File: config.mk
export PLATFORM = asap7
export DESIGN_NAME = glb_ld_strm
export DESIGN_NICKNAME = d
export VERILOG_FILES = /design/src/rtl/glb_ld_strm.sv
export SDC_FILE = /design/constraint.sdc
export NUM_CORES = 1
export LEC_CHECK = 0
export BUFFER_PORTS_ARGS = -buffer_cell BUFx2_ASAP7_75t_R
export CAP_MARGIN = 10
export CORE_MARGIN = 1
export CORE_UTILIZATION = 35
export CORNER = WC
export CTS_BUF_LIST = BUFx8_ASAP7_75t_R
export DETAILED_ROUTE_END_ITERATION = 16
export SYNTH_ARGS = -nofsm -noshare
export SYNTH_HDL_FRONTEND = slang
export SYNTH_SLANG_ARGS = --single-unit
File: constraint.sdc
# times in ps, capacitances in fF
create_clock -name clk -period 530 [get_ports clk]
set_clock_uncertainty 20 [all_clocks]
set_input_delay 26.5 -clock clk [delete_from_list [all_inputs] [get_ports clk]]
set_output_delay 26.5 -clock clk [all_outputs]
set_load 2 [all_outputs]
File: src/rtl/glb_ld_strm.sv
// GLB load-stream engine: reads consecutive 64-bit bank words and unpacks them into a CGRA word stream.
// Define GLB_LD_STRM_PERF_EN to add the stall_cnt output (cycles with strm_valid && !strm_ready while busy).
module glb_ld_strm #(
    parameter int BANK_DATA_WIDTH = 64,
    parameter int CGRA_DATA_WIDTH = 16,
    parameter int GLB_ADDR_WIDTH  = 22,
    parameter int LEN_WIDTH       = 16,
    parameter int FIFO_DEPTH      = 2
) (
    input  logic                       clk,
    input  logic                       reset,
    input  logic                       cfg_start,
    input  logic [GLB_ADDR_WIDTH-1:0]  cfg_start_addr,
    input  logic [LEN_WIDTH-1:0]       cfg_num_words,
    output logic                       busy,
    output logic                       done,
    output logic                       rd_req_valid,
    input  logic                       rd_req_ready,
    output logic [GLB_ADDR_WIDTH-1:0]  rd_req_addr,
    input  logic                       rd_data_valid,
    input  logic [BANK_DATA_WIDTH-1:0] rd_data,
    output logic                       strm_valid,
    input  logic                       strm_ready,
    output logic [CGRA_DATA_WIDTH-1:0] strm_data
`ifdef GLB_LD_STRM_PERF_EN
    ,
    output logic [31:0]                stall_cnt
`endif
);
    localparam int LANES  = BANK_DATA_WIDTH / CGRA_DATA_WIDTH;
    localparam int LANE_W = (LANES > 1) ? $clog2(LANES) : 1;
    localparam int PTR_W  = (FIFO_DEPTH > 1) ? $clog2(FIFO_DEPTH) : 1;
    localparam int CNT_W  = $clog2(FIFO_DEPTH + 1);

    typedef enum logic [1:0] { IDLE, RUN, DRAIN } state_e;

    state_e                     state_q, state_d;
    logic                       done_q, done_d;
    logic [GLB_ADDR_WIDTH-1:0]  addr_q;
    logic [LEN_WIDTH-1:0]       req_left_q;
    logic [LEN_WIDTH-1:0]       words_left_q;
    logic [CNT_W-1:0]           outst_q;
    logic [CNT_W-1:0]           occ_q;
    logic [PTR_W-1:0]           wr_ptr_q, rd_ptr_q;
    logic [LANE_W-1:0]          lane_q;
    logic [BANK_DATA_WIDTH-1:0] fifo_q [FIFO_DEPTH];

    logic                       start_acc, req_fire, push, pop, hs, last_word;
    logic [CNT_W:0]             inflight;
    logic [LEN_WIDTH-1:0]       req_total;

    assign start_acc = cfg_start && (state_q == IDLE);
    assign req_total = cfg_num_words / LEN_WIDTH'(LANES)
                     + LEN_WIDTH'((cfg_num_words % LEN_WIDTH'(LANES)) != '0);

    // Credits cover both requests in flight and words already buffered, so the FIFO can never overflow.
    assign inflight     = {1'b0, outst_q} + {1'b0, occ_q};
    assign rd_req_valid = (state_q == RUN) && (req_left_q != '0)
                        && (inflight < (CNT_W+1)'(FIFO_DEPTH));
    assign rd_req_addr  = addr_q;
    assign req_fire     = rd_req_valid && rd_req_ready;

    // Returns arriving with nothing outstanding belong to a stream killed by reset and are dropped.
    assign push      = rd_data_valid && (outst_q != '0);
    assign strm_valid = (occ_q != '0);
    assign hs        = strm_valid && strm_ready;
    assign last_word = (words_left_q == LEN_WIDTH'(1));
    assign pop       = hs && ((lane_q == LANE_W'(LANES - 1)) || last_word);
    assign strm_data = strm_valid ? fifo_q[rd_ptr_q][int'(lane_q) * CGRA_DATA_WIDTH +: CGRA_DATA_WIDTH]
                                  : '0;
    assign busy      = (state_q != IDLE);
    assign done      = done_q;

    // NOTE: every signal driven here gets a default first; a path that skips an assignment infers a latch.
    always_comb begin
        state_d = state_q;
        done_d  = 1'b0;
        case (state_q)
            IDLE: begin
                if (cfg_start) begin
                    if (cfg_num_words == '0) done_d  = 1'b1;
                    else                     state_d = RUN;
                end
            end
            RUN: begin
                if (req_fire && (req_left_q == LEN_WIDTH'(1))) state_d = DRAIN;
            end
            DRAIN: begin
                if (hs && last_word) begin
                    state_d = IDLE;
                    done_d  = 1'b1;
                end
            end
            default: state_d = IDLE;
        endcase
    end

    // NOTE: state registers use non-blocking assignments so every flop samples pre-edge values.
    always_ff @(posedge clk or posedge reset) begin
        if (reset) begin
            state_q      <= IDLE;
            done_q       <= 1'b0;
            addr_q       <= '0;
            req_left_q   <= '0;
            words_left_q <= '0;
            outst_q      <= '0;
            occ_q        <= '0;
            wr_ptr_q     <= '0;
            rd_ptr_q     <= '0;
            lane_q       <= '0;
        end else begin
            state_q <= state_d;
            done_q  <= done_d;
            if (start_acc) begin
                addr_q       <= cfg_start_addr & ~GLB_ADDR_WIDTH'(7);
                req_left_q   <= req_total;
                words_left_q <= cfg_num_words;
            end else begin
                if (req_fire) begin
                    addr_q     <= addr_q + GLB_ADDR_WIDTH'(8);
                    req_left_q <= req_left_q - 1'b1;
                end
                if (hs) words_left_q <= words_left_q - 1'b1;
            end
            case ({req_fire, push})
                2'b10:   outst_q <= outst_q + 1'b1;
                2'b01:   outst_q <= outst_q - 1'b1;
                default: ;
            endcase
            case ({push, pop})
                2'b10:   occ_q <= occ_q + 1'b1;
                2'b01:   occ_q <= occ_q - 1'b1;
                default: ;
            endcase
            if (push) wr_ptr_q <= (wr_ptr_q == PTR_W'(FIFO_DEPTH - 1)) ? '0 : wr_ptr_q + 1'b1;
            if (pop)  rd_ptr_q <= (rd_ptr_q == PTR_W'(FIFO_DEPTH - 1)) ? '0 : rd_ptr_q + 1'b1;
            if (pop)     lane_q <= '0;
            else if (hs) lane_q <= lane_q + 1'b1;
        end
    end

    // NOTE: the buffer storage has no reset; strm_data is gated by strm_valid so stale entries never leak out.
    always_ff @(posedge clk) begin
        if (push) fifo_q[wr_ptr_q] <= rd_data;
    end

`ifdef GLB_LD_STRM_PERF_EN
    logic [31:0] stall_q;

    always_ff @(posedge clk or posedge reset) begin
        if (reset) begin
            stall_q <= '0;
        end else if (start_acc) begin
            stall_q <= '0;
        end else if (busy && strm_valid && !strm_ready && (stall_q != '1)) begin
            stall_q <= stall_q + 1'b1;
        end
    end

    assign stall_cnt = stall_q;
`endif

endmodule
==> results of run 1 <==
==> state kept, by name, indices dropped and copies added, names as in the netlist <==
signal / cells
done: 1
fifo_q: 128
state_q: 2
rd_ptr_q: 1
rd_req_addr: 19
occ_q: 2
outst_q: 2
req_left_q: 16
wr_ptr_q: 1
words_left_q: 16
lane_q: 2
==> layer usage <==
metal | share of wire (%) | track usage, % | vias to the layer above | wire length, um
M5 | 3.8 | 2.99 | 0 | 130
M7 | 0 | 0 | - | 0
M4 | 6.5 | 2.33 | 105 | 222
M1 | - | - | 4777 | -
M3 | 48 | 16.1 | 549 | 1650
M6 | 0 | 0 | 0 | 0
M2 | 42 | 19.6 | 6448 | 1430
==> synth_stat cells (4+ instances only) <==
| master | n | share of area (%) |
|---|---|---|
| AO21x1 | 171 | 10 |
| NOR2x1 | 143 | 8.7 |
| DFFHQNx1 | 128 | 26 |
| INVx1 | 109 | 3.3 |
| NAND2x1 | 81 | 4.9 |
| BUFx2 | 73 | 3.7 |
| OA211x2 | 71 | 5.7 |
| DFFASRHQNx1 | 62 | 16 |
| AND3x1 | 50 | 3.0 |
| AND2x2 | 44 | 2.7 |
| OR3x1 | 43 | 2.6 |
| XNOR2x2 | 37 | 4.1 |
| AND4x1 | 23 | 1.6 |
| AOI21x1 | 9 | 0.73 |
| OA21x2 | 9 | 0.64 |
| AO32x1 | 8 | 0.65 |
| OR4x1 | 8 | 0.57 |
| XOR2x2 | 8 | 0.89 |
| OR5x1 | 6 | 0.48 |
| AO221x1 | 5 | 0.50 |
| OAI21x1 | 5 | 0.40 |
| OR2x2 | 5 | 0.30 |
| AND5x1 | 4 | 0.32 |
| BUFx6f | 4 | 0.40 |
==> final cells by class <==
type | instances | area share, %
Tap cell | 148 | 2.24
Clock inverter | 15 | 1.52
Sequential cell | 190 | 31.6
Tie cell | 65 | 1.48
Clock buffer | 17 | 1.54
Inverter | 109 | 2.50
Multi-Input combinational cell | 741 | 37.7
Timing Repair Buffer | 538 | 21.4
==> worst max-delay path: stages, from the launching register on <==
cell,delay [ps]
DFFASRHQNx1,96
BUFx6f,46
BUFx6f,42
NAND2x1,16
OA211x2,53
OR3x1,50
AND3x1,33
BUFx2,36
==> power groups by stage <==
stage / logic [uW] / clock network [uW] / registers, uW
CTS: 958 / 249 / 692
detailed placement: 837 / 0 / 705
global placement: 834 / 0 / 703
floorplan: 710 / 0 / 698
finish: 981 / 245 / 692
global route: 1030 / 260 / 702
==> kinds of logic (layout without fill, tap and decap cells) <==
logic type,after synthesis,count (layout),synth area share (%)
XOR/XNOR,46,46,5.12
other,2,65,0.0606
flip-flops,190,190,42.1
AND/OR/NAND/NOR,408,408,25.3
AO/OA/AOI/OAI,287,287,19.9
buffers and inverters,188,679,7.51
==> per-stage QoR <==
stage / instances / hold WS, ps / setup WS, ps
floorplan: 1184 / 16.8 / 30.2
global placement: 1442 / 47.1 / 33.2
detailed placement: 1442 / 47.5 / 30.4
CTS: 1778 / -47.3 / 2.10
global route: 1823 / -0.148 / -9.78
finish: 1823 / 8.29 / 7.53
==> what timing repair did <==
action	in CTS	in global routing
resized for setup	23	15
endpoints found under the hold margin	213	34
gates cloned	1	3
pin swaps	0	2
setup buffers	5	1
endpoints found under the setup margin	16	21
hold buffers	298	41
==> worst paths after layout <==
path | startpoint | depth (start not counted) | to
max in group asynchronous | reset | 6 | rd_req_addr[21]
worst max-delay path | rd_ptr_q | 7 | strm_data[9]
worst min register to register | req_left_q[15] | 1 | req_left_q[15]
worst min-delay path | cfg_num_words[7] | 4 | words_left_q[7]
min in group asynchronous | reset | 6 | req_left_q[0]
worst max register to register | rd_req_addr[4] | 7 | rd_req_addr[19]
==> impl_metrics.py, run 1 <==
metrics = {
    "timing": {
        "slew-limit-headroom_pct": 21.1,
        "rsz0062_at_grt": "true",
        "hold_violations": 0,
        "setup_tns_ps": 0,
        "worst_pin_slew_ps": 252,
        "layout_min_cycle_time_ps": 522,
        "period_share_pct": 98.6,
        "report.final.slew_viol_count": 0,
        "report.final.setup_viol": 0,
        "timing.fmax_mhz": 1910,
    },
    "placement": {
        "hpwl_um": 2250,
        "post_dp_cell_area_um2": 160,
        "io_buffer_count": 143,
        "gp_congestion": 0.538,
    },
    "cts": {
        "clockBufferDepth": 2,
        "htree_levels": 4,
        "cts_tree": "done",
        "insertion_delay_ps": 99,
        "cts-root-buf": "BUFx8",
        "numCtsBuffers": 17,
        "clk_pin_slew_ps": 31,
        "cts.sink_count": 190,
    },
    "routing": {
        "viasPerCell": 6.52,
        "drc_errors": 0,
        "wirelength_um": 3430,
        "wire_per_inst_um": 1.88,
        "vias": 11900,
        "drt_pass1_iterations": 4,
        "drtIter0Drc": 291,
        "final_antenna_net_count": 0,
    },
    "finish": {
        "regArea_um2": 60.8,
        "drive_gt1_share_pct": 44.7,
        "utilization_pct": 47.6,
        "syn2layout_area_growth_pct": 33.4,
        "layout_common_cells": "BUFx2 (504), AO21x1 (171), NOR2x1 (143), DFFHQNx1 (128), INVx1 (107)",
        "stdcell_area_um2": 193,
        "n_fill_cell": 2135,
        "nets": 1770,
        "final_common_cell": "BUFx2",
        "n_antenna_cell": 0,
        "multiInputGateArea_um2": 72.7,
    },
    "synthesis": {
        "syn_area_per_cell_um2": 0.129,
        "syn_inst": 1121,
        "synth_top_flop_cell": "DFFHQNx1",
        "syn_area_um2": 144,
        "synth_warnings": 1,
        "ys_ff_latch": 190,
        "async_reset_ff_share_pct": 32.6,
        "synth_cell_type_count": 33,
        "ys_seq_area_share_pct": 42.1,
    },
    "grt": {
        "grt-ovfl-total": 0,
        "grt_pass1_wl_um": 5430,
        "grt_pass1_vias": 11200,
        "grt_util_all_layers_pct": 8.39,
        "grt_max_degree": 55,
    },
    "worst_setup_path": {
        "end_kind": "output port",
        "crit_path_max_fanout": 10,
        "ff2ff_setup_slack_ps": 13,
        "critPathKind": "reg -> out",
        "critPathRequiredTime_ps": 484,
        "arrival_ps": 476,
        "critPathLaunchType": "flop",
    },
    "floorplanning": {
        "die_h_um": 22.3,
        "pin_count": 150,
        "rows": 74,
        "core-area_um2": 405,
        "die-area_um2": 498,
        "dieWidth_um": 22.3,
        "start_util_pct": 35.7,
    },
    "power_and_ir_drop": {
        "combPwrFrac_pct": 51.2,
        "switchingPower_uw": 687,
        "pwr-share-clk_pct": 12.8,
        "seqPwrFrac_pct": 36.1,
        "power.leakage_uw": 2.13,
        "switching_share_pct": 35.8,
        "p_total_uw": 1920,
        "power.density_nw_per_um2": 9950,
        "ir_worst_vdd_uv": 3740,
        "p_int_uw": 1230,
    },
    "run_status": {
        "status": "finished, final reports clean",
    },
    "job": {
        "max_cap_viol_count": 0,
    },
    "hold_path": {
        "hp-class": "in -> reg",
    },
}
Power figures use the tool's default switching activity.
==> run 2, diff against run 1 <==
--- a/config.mk
+++ b/config.mk
@@ -5,12 +5,14 @@
 export SDC_FILE = /design/constraint.sdc
 export NUM_CORES = 1
 export LEC_CHECK = 0
+export ABC_AREA = 1
 export BUFFER_PORTS_ARGS = -buffer_cell BUFx2_ASAP7_75t_R
-export CAP_MARGIN = 10
+export CAP_MARGIN = 20
 export CORE_MARGIN = 1
 export CORE_UTILIZATION = 35
 export CORNER = WC
 export CTS_BUF_LIST = BUFx8_ASAP7_75t_R
+export CTS_CLUSTER_SIZE = 14
 export DETAILED_ROUTE_END_ITERATION = 16
 export SYNTH_ARGS = -nofsm -noshare
 export SYNTH_HDL_FRONTEND = slang
==> run 2 against run 1 <==
Non-clock buffer count decreased by 14. Critical endpoint is now strm_data[0]. Setup slack gained 9.9 ps. Sequential cell count is the same. Register-to-register slack better by 5 ps. Sequential power increased by 6.8%. Maximum frequency is 1.9% higher. Area after synthesis rose by 2.6%. Via count up 1.8%. Largest cell class unchanged. Combinational power grew 16%.
==> impl_metrics.py, run 2 <==
metrics = {
    "cts": {
        "cts_tree": "done",
        "cts.sink_count": 190,
        "insertion_delay_ps": 98,
        "numCtsBuffers": 17,
        "clockBufferDepth": 2,
        "cts-root-buf": "BUFx8",
        "htree_levels": 4,
        "clk_pin_slew_ps": 32,
    },
    "power_and_ir_drop": {
        "power.density_nw_per_um2": 10900,
        "ir_worst_vdd_uv": 4210,
        "power.leakage_uw": 2.10,
        "p_total_uw": 2120,
    },
    "timing": {
        "report.final.slew_viol_count": 0,
        "layout_min_cycle_time_ps": 513,
        "worst_pin_slew_ps": 256,
        "hold_ws_ps": 3.56,
        "report.final.setup_viol": 0,
        "timing.fmax_mhz": 1950,
        "period_share_pct": 96.7,
        "slew-limit-headroom_pct": 20.0,
        "hold_violations": 0,
        "rsz0062_at_grt": "true",
    },
    "grt": {
        "grt.m4_usage_pct": 2.68,
        "grt_use_m2_pct": 19.5,
        "grtUsagem3_pct": 18.1,
        "grt_max_degree": 48,
        "grt_pass1_wl_um": 5670,
        "grt-ovfl-total": 0,
        "grt.busiest_layer": "M2",
        "grt_util_all_layers_pct": 8.67,
        "grt_pass1_vias": 11400,
    },
    "worst_setup_path": {
        "critPathRequiredTime_ps": 484,
        "cpPeakStageDelay_ps": 91,
        "crit_path_max_fanout": 29,
        "ff2ff_setup_slack_ps": 18,
        "path_cells": "BUFx6f > INVx4 > BUFx12f > AO21x1 > AO21x1 > AO32x1 > NOR2x1 > BUFx3",
        "cp_slowest_cell": "DFFASRHQNx1",
        "end_kind": "output port",
        "critPathTopFamily": "compound AO/OA/AOI/OAI gates",
        "arrival_ps": 466,
        "critPathLaunchType": "flop",
        "path_buf_inv": 4,
        "critPathKind": "reg -> out",
        "critPathMostFrequentCell": "AO21x1",
    },
    "synthesis": {
        "ys_ff_latch": 190,
        "synth_cell_type_count": 40,
        "synthTopCellsByCount": "AO21x1 (298), NOR2x1 (197), DFFHQNx1 (128), INVx1 (81), BUFx2 (63)",
        "synth_top_flop_cell": "DFFHQNx1",
        "ys_seq_area_share_pct": 41.1,
        "synth_most_common_cell": "AO21x1",
        "syn_area_um2": 148,
        "synth_comb_area_leader": "compound AO/OA/AOI/OAI gates",
        "yosysTopAreaCell": "DFFHQNx1",
        "synth_fa_ha_area_share_pct": 0,
        "yosys.area_share.simple_pct": 22.5,
        "async_reset_ff_share_pct": 32.6,
        "synth-xor-area-share_pct": 2.81,
        "syn_inst": 1154,
        "ys_top_cells_by_area": "DFFHQNx1 (25%), AO21x1 (18%), DFFASRHQNx1 (16%)",
        "syn_area_per_cell_um2": 0.128,
        "synth-compound-area-share_pct": 27.0,
        "synth_warnings": 1,
        "synth_top_cell_area_share_pct": 25.2,
    },
    "finish": {
        "n_antenna_cell": 0,
        "syn2layout_area_growth_pct": 31.8,
        "finalNonFillerCells": 1851,
        "nets": 1796,
        "final_common_cell": "BUFx2",
        "top_register": "fifo_q",
        "n_fill_cell": 2204,
        "drive_gt1_share_pct": 39.0,
        "layout_common_cells": "BUFx2 (498), AO21x1 (298), NOR2x1 (197), DFFHQNx1 (128), INVx1 (78)",
        "largest_reg_flops": 128,
    },
    "run_status": {
        "status": "finished, final reports clean",
    },
    "placement": {
        "io_buffer_count": 143,
        "hpwl_um": 2500,
        "dp.cells": 1472,
        "gp_congestion": 0.559,
    },
    "floorplanning": {
        "die-area_um2": 510,
        "start_util_pct": 35.7,
        "rows": 75,
        "core-area_um2": 416,
        "dieWidth_um": 22.6,
        "die_h_um": 22.6,
        "pin_count": 150,
    },
    "routing": {
        "wire_per_inst_um": 1.98,
        "drt_pass1_iterations": 4,
        "drc_errors": 0,
        "final_antenna_net_count": 0,
        "wirelength_um": 3670,
        "vias": 12100,
        "viasPerCell": 6.53,
        "drtIter0Drc": 296,
    },
    "job": {
        "max_cap_viol_count": 0,
    },
    "hold_path": {
        "hp-class": "in -> reg",
    },
}
-- run 2: stage by stage --
| stage | instance area, um^2 | setup WS (ps) | TNS (ps) | utilization [%] |
|---|---|---|---|---|
| 3_5_place_dp | 163 | 27.8 | 0 | 39.3 |
| 6_report | 195 | 17.5 | 0 | 47.0 |
| 2_1_floorplan | 151 | 50.0 | 0 | - |
| 5_1_grt | 195 | -4.96 | -6.25 | 47.0 |
| 3_3_place_gp | 163 | 32.0 | 0 | 39.3 |
| 4_1_cts | 191 | 0.344 | 0 | 46.0 |
-- run 2: final timing paths --
check                                 from         endpoint  depth (start not counted)
min                          rd_data_valid         wr_ptr_q                          4
max                               rd_ptr_q     strm_data[0]                          8
min reg2reg                rd_req_addr[10]  rd_req_addr[10]                          1
min in group asynchronous            reset       state_q[0]                          4
max reg2reg                  req_left_q[0]       outst_q[0]                          8
max in group asynchronous            reset  words_left_q[1]                          5
-- run 2: repair_timing --
action,CTS,global route
setup endpoints to repair,16,24
gates resized for setup,11,14
cloned,0,2
setup buffers,0,8
endpoints found under the hold margin,221,75
hold buffers,303,34
-- run 2: cell type report --
| class | instances | area, um^2 | share of cell area, % |
|---|---|---|---|
| Timing Repair Buffer | 524 | 40.0 | 20.5 |
| Sequential cell | 190 | 60.8 | 31.2 |
| Tie cell | 65 | 2.84 | 1.46 |
| Clock inverter | 14 | 2.45 | 1.25 |
| Tap cell | 150 | 4.37 | 2.24 |
| Multi-Input combinational cell | 803 | 77.6 | 39.7 |
| Inverter | 87 | 4.01 | 2.05 |
| Clock buffer | 18 | 3.15 | 1.61 |
-- run 2: cells by family after synthesis --
kind of cell              Yosys count
AOI/OAI and AO/OA                 413
and+or+nand+nor                   364
DFF                               190
buffers and inverters             159
xor gates and xnor gates           26
other                               2
-- run 2: per-layer routing --
metal / wire [um] / share of wire [%] / vias up
M7: 0 / 0 / -
M6: 0 / 0 / 0
M5: 84 / 2.3 / 0
M4: 302 / 8.2 / 80
M3: 1850 / 50 / 590
M2: 1430 / 39 / 6549
M1: - / - / 4871
-- run 2: worst min-delay path: cells and delay by family --
| family | cells | cell delay (ps) |
|---|---|---|
| xor+xnor | 1 | 43 |
| compound gates | 1 | 34 |
| buf+inv | 2 | 44 |
-- run 2: where the power goes --
group          internal (uW)  leakage [uW]  switching (uW)
Clock                    105        0.0865             138
Combinational            600          1.48             538
Sequential               614         0.534             125
Total                   1320          2.10             800
==> run 3, diff against run 2 <==
==> constraint.sdc (replaced) <==
# times in ps, capacitances in fF
create_clock -name clk -period 530 [get_ports clk]
set_clock_uncertainty 20 [all_clocks]
set_input_delay 26.5 -clock clk [delete_from_list [all_inputs] [get_ports clk]]
set_output_delay 26.5 -clock clk [all_outputs]
set_load 0.5 [all_outputs]
==> run 3 against run 2 <==
Register-to-register slack gained 9 ps. Critical path type unchanged. Power is essentially flat. Clock-buffer cell count shrank 1. Critical endpoint is now strm_data[6]. Sequential power is essentially flat. Largest power group unchanged. Hold slack lost 0.30 ps. Via count grew 1.8%. Global-route usage is essentially flat.
==> impl_metrics.py, run 3 (same netlist as run 2, synthesis figures left out) <==
metrics = {
    "run_status": {
        "status": "finished, final reports clean",
    },
    "routing": {
        "final_antenna_net_count": 0,
        "drc_errors": 0,
        "wl_m2_um": 1490,
        "vias": 12300,
        "wire_per_inst_um": 2.00,
        "dr_wl_m3_um": 1870,
        "dr_wl_m4_um": 282,
        "drt_pass1_iterations": 4,
        "wirelength_um": 3720,
        "viasPerCell": 6.60,
        "drtIter0Drc": 211,
    },
    "placement": {
        "io_buffer_count": 143,
        "post_dp_cell_area_um2": 163,
        "gp_congestion": 0.560,
        "hpwl_um": 2510,
        "post-place-ws_ps": 11.6,
    },
    "floorplanning": {
        "core-area_um2": 416,
        "pin_count": 150,
        "start_util_pct": 35.7,
        "rows": 75,
        "dieWidth_um": 22.6,
        "die_h_um": 22.6,
        "die-area_um2": 510,
    },
    "worst_setup_path": {
        "r2r_cells": 10,
        "critPathLaunchType": "flop",
        "path_buf_inv": 4,
        "crit_path_max_fanout": 10,
        "end_kind": "output port",
        "r2r-start": "state_q[0]",
        "r2r-end": "req_left_q[11]",
        "arrival_ps": 472,
        "critPathKind": "reg -> out",
        "critPathTopFamily": "buffers and inverters",
        "cp_slowest_cell": "DFFASRHQNx1",
        "ff2ff_setup_slack_ps": 27,
        "path_cells": "BUFx3 > INVx6 > BUFx4 > AO21x1 > AO32x1 > NOR2x1 > BUFx2",
        "cpPeakStageDelay_ps": 104,
        "critPathRequiredTime_ps": 484,
    },
    "finish": {
        "nets": 1808,
        "n_fill_cell": 2125,
        "drive_gt1_share_pct": 39.5,
        "utilization_pct": 47.4,
        "multiInputGateArea_um2": 77.6,
        "stdcell_area_um2": 197,
        "syn2layout_area_growth_pct": 32.8,
        "final_common_cell": "BUFx2",
        "regArea_um2": 60.8,
        "layout_common_cells": "BUFx2 (506), AO21x1 (298), NOR2x1 (197), DFFHQNx1 (128), INVx1 (78)",
        "largest_reg_flops": 128,
        "n_antenna_cell": 0,
        "top_register": "fifo_q",
    },
    "power_and_ir_drop": {
        "ir_worst_vdd_uv": 4250,
        "switchingPower_uw": 792,
        "power.leakage_uw": 2.12,
        "combPwrFrac_pct": 53.5,
        "power.density_nw_per_um2": 10800,
        "p_total_uw": 2120,
        "seqPwrFrac_pct": 34.7,
        "switching_share_pct": 37.3,
        "pwr-share-clk_pct": 11.8,
        "p_int_uw": 1330,
    },
    "timing": {
        "worst_pin_slew_ps": 240,
        "report.final.slew_viol_count": 0,
        "period_share_pct": 97.8,
        "setup_tns_ps": 0,
        "worst_slack_ps": 11.9,
        "hold_violations": 0,
        "rsz0062_at_grt": "true",
        "report.final.setup_viol": 0,
        "layout_min_cycle_time_ps": 518,
        "timing.fmax_mhz": 1930,
        "slew-limit-headroom_pct": 25.0,
    },
    "hold_path": {
        "holdPathStages": 6,
        "min_from": "cfg_num_words[10]",
        "hp-class": "in -> reg",
        "hold-path-endpoint": "req_left_q[8]",
    },
    "job": {
        "max_cap_viol_count": 0,
    },
    "cts": {
        "htree_levels": 4,
        "cts.sink_count": 190,
        "clockBufferDepth": 2,
        "numCtsBuffers": 17,
        "cts-root-buf": "BUFx8",
        "cts_tree": "done",
        "insertion_delay_ps": 98,
        "clk_pin_slew_ps": 34,
    },
    "grt": {
        "grt_max_degree": 60,
        "grt_util_all_layers_pct": 8.70,
        "grt_pass1_vias": 11300,
        "grt_pass1_wl_um": 5660,
        "grt-ovfl-total": 0,
    },
}
-- run 3: cell types whose count changed in the layout (fill, tap and decap cells not counted), sizes merged --
cell and delta:
INV +1, CKINVDC +2, BUF +9
-- run 3: layout make-up --
class / count / share of cell area, %
clock inverters: 15 / 1.63
tie cells: 65 / 1.44
multi-input cells: 803 / 39.4
inverters: 87 / 2.06
flip-flops and latches: 190 / 30.9
clock buffers: 17 / 1.51
repair inverters: 2 / 0.0963
repair buffers: 534 / 20.7
well taps: 150 / 2.22
-- run 3: power by group through the flow --
stage	sequential, uW	combinational (uW)	clock (uW)
after global routing	748	1190	264
after floorplan	738	829	0
final	737	1130	251
after detailed placement	750	981	0
after global placement	750	975	0
after CTS	739	1090	253
-- run 3: routing by layer --
metal	track usage (%)	part of all wire, %	up-vias
M6	0	0	0
M4	2.30	7.6	76
M7	0	0	-
M5	1.95	2.0	2
M1	-	-	4895
M2	20.1	40	6724
M3	17.9	50	605
-- run 3: how the worst max path moves through the flow --
stage                            to  cells past startpoint  slack, ps          start
floorplan           rd_req_addr[20]                      9         50  req_left_q[1]
finish                 strm_data[6]                      7         12       rd_ptr_q
CTS                   strm_data[11]                      8          1       rd_ptr_q
global placement     rd_req_addr[7]                      9         18  req_left_q[0]
detailed placement   rd_req_addr[7]                      9         12  req_left_q[0]
global route          strm_data[10]                      7       -0.7       rd_ptr_q
-- run 3: stage by stage --
step	std cells	hold slack, ps
final	1863	3.26
after global routing	1863	0.799
after CTS	1814	-39.1
after detailed placement	1474	46.9
after global placement	1474	45.5
after floorplan	1217	16.1
-- run 3: repair_timing --
| action | CTS | global route |
|---|---|---|
| endpoints found under the setup margin | 16 | 27 |
| hold endpoints to repair | 219 | 73 |
| hold buffers | 303 | 33 |
| setup buffers | 3 | 12 |
| gates cloned | 2 | 4 |
| resized for setup | 7 | 26 |
| pin swaps | 0 | 3 |
-- run 3: worst reg2reg max path, stage by stage, from the launching register on --
cell         delay, ps
DFFASRHQNx1        109
NAND2x2             32
NOR2x2              44
BUFx6f              73
NAND2x1             48
AOI21x1             24
BUFx2               32
AOI21x1             12
BUFx2               36
AOI21x1             16
BUFx2               27
